File: src/rtl/clk_div_multi.sv
// Multi-channel programmable clock divider: per-channel half-period H, 50% square wave and toggle tick.
// Optional CLKDIV_SHADOW_EN: writes land in a shadow register applied at the next half-period boundary.
module clk_div_multi #(
  parameter int          NCH         = 4,
  parameter int          WIDTH       = 32,
  parameter int unsigned DEFAULT_DIV = 50_000_000,
  localparam int         CHW         = (NCH > 1) ? $clog2(NCH) : 1
) (
  input  logic             clk,
  input  logic             rst,
  input  logic [NCH-1:0]   en,
  input  logic             wr_en,
  input  logic [CHW-1:0]   wr_ch,
  input  logic [WIDTH-1:0] wr_data,
  output logic [NCH-1:0]   clk_N,
  output logic [NCH-1:0]   tick
);

  localparam logic [WIDTH-1:0] DEF_H = WIDTH'(DEFAULT_DIV);

  typedef enum logic {CH_IDLE, CH_RUN} ch_state_t;

  for (genvar i = 0; i < NCH; i++) begin : g_ch
    logic [WIDTH-1:0] cnt_q, cnt_d;
    logic [WIDTH-1:0] h_q, h_d;
    logic             clk_q, clk_d;
    logic             tick_q, tick_d;
    logic             wr_hit;
    logic             terminal;
    ch_state_t        state;

    // An out-of-range wr_ch can never equal a valid index, so it is ignored here.
    always_comb begin
      wr_hit   = wr_en && (wr_ch == CHW'(i));
      state    = (en[i] && (h_q != '0)) ? CH_RUN : CH_IDLE;
      terminal = (state == CH_RUN) && (cnt_q >= h_q - WIDTH'(1));
      cnt_d    = '0;
      clk_d    = 1'b0;
      tick_d   = 1'b0;
      if (state == CH_RUN) begin
        if (terminal) begin
          clk_d  = ~clk_q;
          tick_d = 1'b1;
        end else begin
          cnt_d = cnt_q + WIDTH'(1);
          clk_d = clk_q;
        end
      end
    end

`ifdef CLKDIV_SHADOW_EN
    logic [WIDTH-1:0] s_q, s_d;

    // H only changes on a half-period boundary (or while idle), so no runt pulses.
    always_comb begin
      s_d = wr_hit ? wr_data : s_q;
      h_d = h_q;
      if ((state == CH_IDLE) || terminal) begin
        h_d = wr_hit ? wr_data : s_q;
      end
    end

    always_ff @(posedge clk) begin
      if (rst) begin
        s_q <= DEF_H;
      end else begin
        s_q <= s_d;
      end
    end
`else
    always_comb begin
      h_d = wr_hit ? wr_data : h_q;
    end
`endif

    always_ff @(posedge clk) begin
      if (rst) begin
        cnt_q  <= '0;
        h_q    <= DEF_H;
        clk_q  <= 1'b0;
        tick_q <= 1'b0;
      end else begin
        cnt_q  <= cnt_d;
        h_q    <= h_d;
        clk_q  <= clk_d;
        tick_q <= tick_d;
      end
    end

    assign clk_N[i] = clk_q;
    assign tick[i]  = tick_q;
  end

endmodule
File: config.mk
export PLATFORM = ihp-sg13g2
export DESIGN_NAME = clk_div_multi
export DESIGN_NICKNAME = d
export VERILOG_FILES = /design/src/rtl/clk_div_multi.sv
export SDC_FILE = /design/constraint.sdc
export NUM_CORES = 1
export LEC_CHECK = 0
export BUFFER_PORTS_ARGS = -buffer_cell sg13g2_buf_4
export CAP_MARGIN = 20
export CELL_PAD_IN_SITES_DETAIL_PLACEMENT = 1
export CELL_PAD_IN_SITES_GLOBAL_PLACEMENT = 2
export CORE_MARGIN = 20
export CORE_UTILIZATION = 41
export CTS_CLUSTER_SIZE = 6
export DETAILED_ROUTE_END_ITERATION = 8
export PLACE_DENSITY = 0.88
export SLEW_MARGIN = 20
export SYNTH_ARGS = -nofsm -noshare
export SYNTH_HDL_FRONTEND = slang
export SYNTH_SLANG_ARGS = --single-unit
File: constraint.sdc
create_clock -name clk -period 2.6 [get_ports clk]
set_input_delay 0.65 -clock clk [delete_from_list [all_inputs] [get_ports clk]]
set_output_delay 0.65 -clock clk [all_outputs]
set_load 0.01 [all_outputs]
==> results of run 1 <==
## path summary, 6_finish.rpt
path	endpoint	slack, ns
worst min register to register	g_ch[0].cnt_q[0]	0.31
worst max-delay path	g_ch[2].cnt_q[21]	0.12
worst max register to register	g_ch[2].cnt_q[21]	0.12
worst min-delay path	g_ch[0].cnt_q[0]	0.31
## Yosys cell counts, types with 60 or more instances
| library cell | instances | area, um2 |
|---|---|---|
| a21oi_1 | 196 | 1780 |
| nor2b_1 | 60 | 544 |
| and2_1 | 73 | 662 |
| buf_2 | 88 | 798 |
| mux2_1 | 63 | 1140 |
| nand2_1 | 273 | 1980 |
| nor2_1 | 188 | 1360 |
| inv_1 | 135 | 735 |
| o21ai_1 | 156 | 1420 |
| dfrbpq_1 | 264 | 12900 |
| nand3_1 | 74 | 671 |
| buf_1 | 246 | 1790 |
| or2_1 | 73 | 662 |
| nor3_1 | 93 | 844 |
| xnor2_1 | 120 | 1740 |
| nand2b_1 | 64 | 581 |
## registers in the layout, summed over array words and instances (netlist names)
| signal | cells |
|---|---|
| g_ch.clk_q | 4 |
| g_ch.cnt_q | 128 |
| g_ch.h_q | 128 |
| g_ch.tick_q | 4 |
## metal layers
metal / up-vias / track usage / wire length (um)
Metal3: 319 / 0.138 / 32700
Metal1: 8944 / - / -
Metal2: 7803 / 0.222 / 41700
Metal5: - / 0 / 13
Metal4: 4 / 0.00170 / 2200
## power breakdown
part           internal, mW  total (mW)  switching (mW)
Sequential             5.50        5.56          0.0656
Clock                  3.18        4.61            1.42
Combinational         0.203       0.559           0.356
## cell families (layout without fill, tap and decap cells)
kind of cell / count (synthesis) / count (layout) / synth area share
AO/OA/AOI/OAI: 494 / 494 / 0.139
XOR/XNOR: 157 / 157 / 0.0636
buffers and inverters: 515 / 423 / 0.118
flip-flops: 264 / 264 / 0.361
multiplexers: 63 / 63 / 0.0319
other: 1 / 264 / 0.000202
AND/OR/NAND/NOR: 1114 / 1114 / 0.286
## final cells by class
type,count,share of cell area
multi-input combinational,1828,0.479
sequential,264,0.331
clock buffer,57,0.0661
timing repair buffer,231,0.0564
tie,264,0.0490
inverter,135,0.0188
## repair_timing
action / CTS / global route
setup endpoints to repair: 9 / 101
setup buffers: 1 / 24
resized for setup: 0 / 15
hold endpoints to repair: 0 / 0
pin swaps: 1 / 10
hold buffers: 0 / 0
## worst register-to-register path, stage delays in order (launching register included)
cell and delay, ns:
dfrbpq_1 0.22, nor3_2 0.20, nand2_2 0.18, buf_2 0.17, or4_1 0.29, nor4_2 0.18
nor2b_2 0.19, xnor2_1 0.12, o21ai_1 0.11, a21oi_1 0.07, a221oi_1 0.21, buf_2 0.17
buf_2 0.14, nor2b_1 0.10
==> metrics.csv, run 1 <==
stage,metric,value,unit
run_status,run_status,"finished, final reports clean",
finish,multiInputGateArea,18700,um2
route,drcViolationCount,0,
finish,nets,2818,
power,power.density,274,nW/um2
clock_network,cts_tree,built,
setup_path,path_cells,"nor3_2, nand2_2, buf_2, or4_1, nor4_2, nor2b_2, xnor2_1, o21ai_1, a21oi_1, a221oi_1, buf_2, buf_2, nor2b_1",
setup_path,cpMostUsedCell,buf_2,
sta,fin_crit_sh,0.955,
job,drv_cap,0,
floorplan,die_h,336,um
synthesis,yosysSeqAreaShare,0.361,
route,drt-vias-per-instance,6.14,
floorplan,nWellTaps,0,
setup_path,critPathArrivalTime,2.64,ns
sta,slew_headroom,0.805,
route,drtIter0Drc,823,
synthesis,ys_types,36,
floorplan,io_pins,49,
grt,grt_max_degree,9,
floorplan,fp-row-count,77,
route,ant_nets,0,
setup_path,cpMaxStageDelayCell,or4_1,
placement,dp_hpwl,59500,um
route,wl_per_cell,27.6,um
grt,grt_pass1_wl,120000,um
finish,layout.cells.non_filler,2779,
setup_path,end_kind,flip-flop,
setup_path,crit_path_start_kind,flip-flop,
setup_path,path_delay_family,simple AND/OR/NAND/NOR gates,
floorplan,die_w,336,um
grt,antenna_found_initial,0,
sta,period_minus_slack,2.48,ns
clock_network,clock_latency,0.28,ns
finish,antennaDiodeCount,0,
setup_path,cp_max_fo,8,
finish,syn2layout_area_growth,9.09,%
route,wl,76700,um
clock_network,clockRootBuffer,buf_16,
floorplan,die_area,113000,um2
clock_network,cts_max_level,3,
synthesis,syn_area,35900,um2
clock_network,path_clk_slew,0.02,ns
setup_path,slowest_delay,0.29,ns
clock_network,cts_buffers,53,
placement,dp_slack,0.0218,ns
setup_path,r2r_start,g_ch[2].h_q[6],
sta,tns,0,ns
floorplan,start_util,0.417,
setup_path,critical_path_buf_inv_count,3,
setup_path,critPathKind,flip-flop to flip-flop,
synthesis,synth_ff_type,dfrbpq_1,
setup_path,cp_num_cells,13,
placement,dp_cells,2697,
power,finalPower,10.7,mW
finish,drive_gt1_frac,0.0766,
sta,fin_skew,0.00639,ns
min_path,min_path_cells,1,
floorplan,core,85900,um2
power,leakagePower,2840,nW
synthesis,yosys_warnings,1,
setup_path,ff2ff_path_depth,13,
setup_path,worstPathRequired,2.76,ns
min_path,hold_class,flip-flop to flip-flop,
min_path,hp-start,g_ch[0].cnt_q[0],
placement,io_buffers,48,
finish,mostFrequentLayoutCell,nand2_1,
grt,grt_pass1_vias,17800,
placement,placed_cell_area,36300,um2
placement,gp_congestion,0.468,
sta,setup_slack,0.118,ns
finish,final_cell_area,39100,um2
clock_network,cts_max_path_buffers,3,
sta,drv_slew,0,
finish,final_core_util,0.455,
grt,grt.total_usage,0.0882,
synthesis,ys_ff_latch,264,
finish,nFillCells,6107,
route,num_vias,17100,
finish,seqCellArea,12900,um2
setup_path,crit_start,g_ch[2].h_q[6],
sta,setup_viol,0,
sta,fmax,0.403,GHz
synthesis,synthCells,2608,
sta,tightestPinTransition,0.490,ns
sta,holdWs,0.315,ns
sta,hold_viol_final,0,
power,vdd_ir_drop_max,0.00735,V
grt,overflow,0,
synthesis,avgSynthCellArea,13.7,um2
sta,drv_fanout,0,
route,firstDrtPassIters,5,
clock_network,cts_sinks,264,
finish,layout_common_cells,"273 x nand2_1, 264 x dfrbpq_1, 264 x tiehi, 196 x a21oi_1, 187 x nor2_1",
Note: power is estimated with default switching activity, not from simulation.
==> inputs of run 2 (changes only) <==
--- a/config.mk
+++ b/config.mk
@@ -14,6 +14,7 @@
 export CTS_CLUSTER_SIZE = 6
 export DETAILED_ROUTE_END_ITERATION = 8
 export PLACE_DENSITY = 0.88
+export RECOVER_POWER = 25
 export SLEW_MARGIN = 20
 export SYNTH_ARGS = -nofsm -noshare
 export SYNTH_HDL_FRONTEND = slang
==> run 2 against run 1 <==
Flip-flop and latch count stayed put. Clock skew hardly changed. Sequential power hardly changed. Critical endpoint unchanged.
==> metrics.csv, run 2 (synthesis gave the netlist of run 1 again) <==
stage,metric,value,unit
finish,drive_gt1_frac,0.0727,
setup_path,path_delay_family,simple AND/OR/NAND/NOR gates,
setup_path,end_kind,flip-flop,
sta,setup_viol,0,
sta,period_minus_slack,2.48,ns
sta,slew_headroom,0.805,
power,p_comb_frac,0.052,
sta,tns,0,ns
placement,placed_cell_area,36300,um2
setup_path,path_cells,"nor3_2, nand2_2, buf_2, or4_1, nor4_2, nand2b_1, o21ai_1, nor3_2, nand4_1, a221oi_1, buf_2, buf_2, nor2b_1",
setup_path,cp_max_fo,8,
clock_network,path_clk_slew,0.02,ns
setup_path,critPathKind,flip-flop to flip-flop,
setup_path,crit_path_start_kind,flip-flop,
setup_path,cp_num_cells,13,
route,route.metal3.wl,32800,um
placement,gp_congestion,0.468,
floorplan,core,85900,um2
grt,grt_pass1_vias,17800,
sta,hold_viol_final,0,
finish,layout.cells.non_filler,2779,
placement,io_buffers,48,
clock_network,cts_tree,built,
finish,nFillCells,6112,
setup_path,cpMostUsedCell,buf_2,
run_status,run_status,"finished, final reports clean",
min_path,min_path_cells,1,
floorplan,nWellTaps,0,
finish,antennaDiodeCount,0,
route,ant_nets,0,
route,drcViolationCount,0,
grt,antenna_found_initial,0,
floorplan,start_util,0.417,
route,wl_per_cell,27.6,um
clock_network,cts_max_path_buffers,3,
floorplan,die_area,113000,um2
finish,reg.largest.list,"g_ch.cnt_q: 128 flops, g_ch.h_q: 128 flops",
grt,grt_max_degree,9,
power,finalPower,10.7,mW
setup_path,ff2ff_path_depth,13,
setup_path,critical_path_buf_inv_count,3,
sta,drv_slew,0,
grt,overflow,0,
finish,layout_common_cells,"273 x nand2_1, 264 x dfrbpq_1, 264 x tiehi, 196 x a21oi_1, 187 x nor2_1",
sta,fin_skew,0.00640,ns
clock_network,cts_buffers,53,
power,pwr-share-clk,0.429,
clock_network,cts_max_level,3,
floorplan,io_pins,49,
sta,holdWs,0.315,ns
route,firstDrtPassIters,5,
setup_path,worstPathRequired,2.76,ns
finish,syn2layout_area_growth,8.93,%
route,dr_wl_metal4,2090,um
power,power_switching,1.85,mW
sta,fin_crit_sh,0.955,
grt,grt_pass1_wl,120000,um
grt,grt.total_usage,0.0882,
route,drtIter0Drc,828,
floorplan,die_h,336,um
power,power.density,275,nW/um2
sta,drv_fanout,0,
floorplan,die_w,336,um
route,drt-vias-per-instance,6.14,
setup_path,cpMaxStageDelayCell,or4_1,
finish,final_cell_area,39100,um2
route,wl_metal2,41800,um
placement,dp_hpwl,59500,um
sta,fmax,0.403,GHz
power,swShare,0.172,
power,vdd_ir_drop_max,0.00735,V
setup_path,critPathArrivalTime,2.64,ns
min_path,hold_class,flip-flop to flip-flop,
clock_network,cts_sinks,264,
job,drv_cap,0,
route,num_vias,17100,
route,wl,76700,um
setup_path,slowest_delay,0.29,ns
power,seq_power_share,0.519,
clock_network,clockRootBuffer,buf_16,
floorplan,fp-row-count,77,
placement,dp_cells,2697,
clock_network,clock_latency,0.28,ns
finish,nets,2818,
power,intPower,8.88,mW
sta,tightestPinTransition,0.490,ns
power,leakagePower,2840,nW
finish,mostFrequentLayoutCell,nand2_1,
## run 2: cell types whose count changed in the layout (fill, tap and decap cells not counted), sizes merged
cell / previous run / this run
buf: 288 / 286
dlygate4sd2: 0 / 2
## run 2: stage by stage
stage | utilization | setup slack (ns)
finish | 0.455 | 0.118
global route | 0.455 | -0.0635
detailed placement | 0.422 | 0.0218
floorplan | - | 0.384
CTS | 0.452 | 0.0305
global placement | 0.422 | 0.122
## run 2: final timing paths
check	startpoint	end	slack, ns
max reg2reg	g_ch[2].h_q[6]	g_ch[2].cnt_q[21]	0.12
max	g_ch[2].h_q[6]	g_ch[2].cnt_q[21]	0.12
min	g_ch[0].cnt_q[0]	g_ch[0].cnt_q[0]	0.31
min reg2reg	g_ch[0].cnt_q[0]	g_ch[0].cnt_q[0]	0.31
## run 2: metal layers
layer,up-vias,global-route usage,part of all wire
Metal4,4,0.00170,0.027
Metal2,7813,0.222,0.55
Metal5,-,0,0.00017
Metal3,313,0.138,0.43
Metal1,8945,-,-
## run 2: cell type report
| cell class | count | area (um2) | area share |
|---|---|---|---|
| clock buffers | 57 | 2590 | 0.0662 |
| repair buffers | 231 | 2150 | 0.0550 |
| inverters | 135 | 735 | 0.0188 |
| multi-input cells | 1828 | 18700 | 0.480 |
| flip-flops and latches | 264 | 12900 | 0.331 |
| tie cells | 264 | 1920 | 0.0491 |
## run 2: power by group through the flow
stage	sequential, mW	clock, mW	combinational (mW)
5_1_grt	5.57	4.82	0.623
2_1_floorplan	5.54	0	0.436
3_3_place_gp	5.60	0	0.526
3_5_place_dp	5.60	0	0.541
4_1_cts	5.56	4.66	0.545
6_report	5.56	4.61	0.558
## run 2: timing repair
item,CTS,global route
setup buffers,1,24
cloned,0,0
endpoints found under the setup margin,9,101
pin swaps,1,10
hold buffers,0,0
gates resized for setup,0,15
## run 2: worst reg2reg max path, delay by kind of cell (launching register included)
family / cells / stage delay (ns)
AO/OA/AOI/OAI: 2 / 0.31
buffers and inverters: 3 / 0.48
flip-flops: 1 / 0.22
AND/OR/NAND/NOR: 8 / 1.35
==> inputs of run 3 (changes only) <==
--- a/config.mk
+++ b/config.mk
@@ -13,6 +13,7 @@
 export CORE_UTILIZATION = 41
 export CTS_CLUSTER_SIZE = 6
 export DETAILED_ROUTE_END_ITERATION = 8
+export HOLD_SLACK_MARGIN = 0.08
 export PLACE_DENSITY = 0.88
 export RECOVER_POWER = 25
 export SLEW_MARGIN = 20
==> constraint.sdc (replaced) <==
create_clock -name clk -period 2.5 [get_ports clk]
set_input_delay 0.625 -clock clk [delete_from_list [all_inputs] [get_ports clk]]
set_output_delay 0.625 -clock clk [all_outputs]
set_load 0.01 [all_outputs]
==> run 3 against run 2 <==
Flip-flop and latch count unchanged. Power up 4.1%. Combinational power up 6.5%. Clock skew up 0.0013 ns.
==> metrics.csv, run 3 (synthesis gave the netlist of run 1 again) <==
stage,metric,value,unit
floorplan,die_w,336,um
floorplan,core,85900,um2
route,ant_nets,0,
finish,antennaDiodeCount,0,
run_status,run_status,"finished, final reports clean",
finish,nFillCells,6155,
power,swShare,0.173,
job,drv_cap,0,
route,firstDrtPassIters,5,
sta,period_minus_slack,2.37,ns
route,wl_metal2,41800,um
setup_path,crit_path_start_kind,flip-flop,
floorplan,die_h,336,um
min_path,hold_class,flip-flop to flip-flop,
route,wl_per_cell,27.4,um
setup_path,worstPathRequired,2.67,ns
finish,syn2layout_area_growth,9.68,%
setup_path,critPathArrivalTime,2.54,ns
finish,mostFrequentLayoutCell,nand2_1,
sta,fin_crit_sh,0.950,
route,route.metal3.wl,33000,um
sta,drv_fanout,0,
sta,hold_viol_final,0,
floorplan,io_pins,49,
placement,dp_cells,2725,
setup_path,critPathKind,flip-flop to flip-flop,
power,pwr-share-clk,0.429,
finish,drive_gt1_frac,0.0777,
grt,overflow,0,
sta,fmax,0.421,GHz
clock_network,cts_tree,built,
finish,reg.largest.list,"g_ch.cnt_q: 128 flops, g_ch.h_q: 128 flops",
sta,fin_skew,0.00773,ns
clock_network,cts_buffers,53,
clock_network,clock_latency,0.28,ns
floorplan,fp-row-count,77,
floorplan,die_area,113000,um2
power,intPower,9.24,mW
clock_network,path_clk_slew,0.02,ns
clock_network,cts_max_level,3,
placement,dp_slack,-0.0447,ns
setup_path,end_kind,flip-flop,
clock_network,cts_sinks,264,
sta,setup_viol,0,
power,leakagePower,2810,nW
finish,layout.cells.non_filler,2806,
route,drcViolationCount,0,
grt,antenna_found_initial,0,
power,seq_power_share,0.517,
grt,grt_max_degree,9,
power,power_switching,1.93,mW
grt,grt_pass1_vias,17900,
clock_network,cts_max_path_buffers,3,
floorplan,start_util,0.417,
placement,io_buffers,48,
sta,tightestPinTransition,0.394,ns
sta,drv_slew,0,
sta,setup_slack,0.125,ns
finish,nets,2845,
power,p_comb_frac,0.053,
clock_network,clockRootBuffer,buf_16,
grt,grt.total_usage,0.0891,
floorplan,nWellTaps,0,
route,dr_wl_metal4,2160,um
placement,dp_hpwl,59900,um
route,num_vias,17200,
finish,layout_common_cells,"273 x nand2_1, 264 x tiehi, 263 x dfrbpq_1, 196 x a21oi_1, 185 x nor2_1",
route,drtIter0Drc,879,
power,power.density,284,nW/um2
route,drt-vias-per-instance,6.13,
clock_network,hold_buffers,0,
placement,gp_congestion,0.471,
route,wl,77000,um
setup_path,cp_max_fo,5,
grt,grt_pass1_wl,121000,um
sta,slew_headroom,0.843,
power,vdd_ir_drop_max,0.0100,V
-- run 3: cell count changes in the layout (fill, tap and decap cells not counted), moves of 2 or more --
cell,before,now
and4_2,0,2
nor2_2,5,7
nor4_1,21,16
nor2_1,187,185
and4_1,22,20
nor4_2,18,23
buf_2,21,29
buf_1,159,177
dlygate4sd2_1,2,5
-- run 3: critical path, cell delays in order, from the launching register on --
cell and delay [ns]:
dfrbpq_1 0.21, nor4_2 0.21, nand2b_1 0.11, buf_2 0.12, buf_2 0.13, nor4_2 0.23
buf_1 0.14, nand2_1 0.08, mux2_1 0.16, nor4_1 0.15, a21oi_1 0.12, a21oi_1 0.14
a221oi_1 0.11, buf_2 0.13, buf_1 0.08, buf_1 0.07, and2_1 0.07
-- run 3: per-stage QoR --
| stage | area [um2] | total power [mW] | TNS [ns] | utilization | hold slack, ns |
|---|---|---|---|---|---|
| final | 39300 | 11.2 | 0 | 0.458 | 0.307 |
| after global routing | 39300 | 11.5 | -0.0387 | 0.458 | 0.344 |
| after CTS | 39100 | 11.2 | 0 | 0.455 | 0.314 |
| after detailed placement | 36500 | 6.40 | -0.296 | 0.424 | 0.307 |
| after global placement | 36500 | 6.37 | 0 | 0.424 | 0.296 |
| after floorplan | 37800 | 6.22 | 0 | - | 0.274 |
-- run 3: worst paths after layout --
path                   from           endpoint  slack, ns  depth (start not counted)
max          g_ch[2].h_q[9]  g_ch[2].cnt_q[30]       0.13                         16
min           g_ch[0].clk_q      g_ch[0].clk_q       0.31                          2
max reg2reg  g_ch[2].h_q[9]  g_ch[2].cnt_q[30]       0.13                         16
min reg2reg   g_ch[0].clk_q      g_ch[0].clk_q       0.31                          2
-- run 3: final cells by class --
type / instances / area (um2) / share of cell area
flip-flops and latches: 264 / 12900 / 0.329
repair buffers: 258 / 2360 / 0.0599
tie cells: 264 / 1920 / 0.0487
multi-input cells: 1828 / 18800 / 0.478
inverters: 135 / 735 / 0.0187
clock buffers: 57 / 2590 / 0.0657
-- run 3: repair_timing --
item | CTS | global route
endpoints found under the setup margin | 28 | 123
setup buffers | 1 | 23
pin swaps | 1 | 23
gates resized for setup | 3 | 31
-- run 3: power groups by stage --
| stage | logic, mW | clock network (mW) | registers, mW |
|---|---|---|---|
| 2_1_floorplan | 0.454 | 0 | 5.77 |
| 3_3_place_gp | 0.558 | 0 | 5.82 |
| 3_5_place_dp | 0.577 | 0 | 5.82 |
| 4_1_cts | 0.582 | 4.85 | 5.78 |
| 5_1_grt | 0.664 | 5.02 | 5.79 |
| 6_report | 0.594 | 4.80 | 5.78 |
-- run 3: routing by layer --
| layer | up-vias | part of all wire | global-route usage |
|---|---|---|---|
| Metal1 | 9024 | - | - |
| Metal2 | 7866 | 0.54 | 0.224 |
| Metal3 | 305 | 0.43 | 0.138 |
| Metal4 | 0 | 0.028 | 0.00325 |
| Metal5 | - | 0 | 0 |
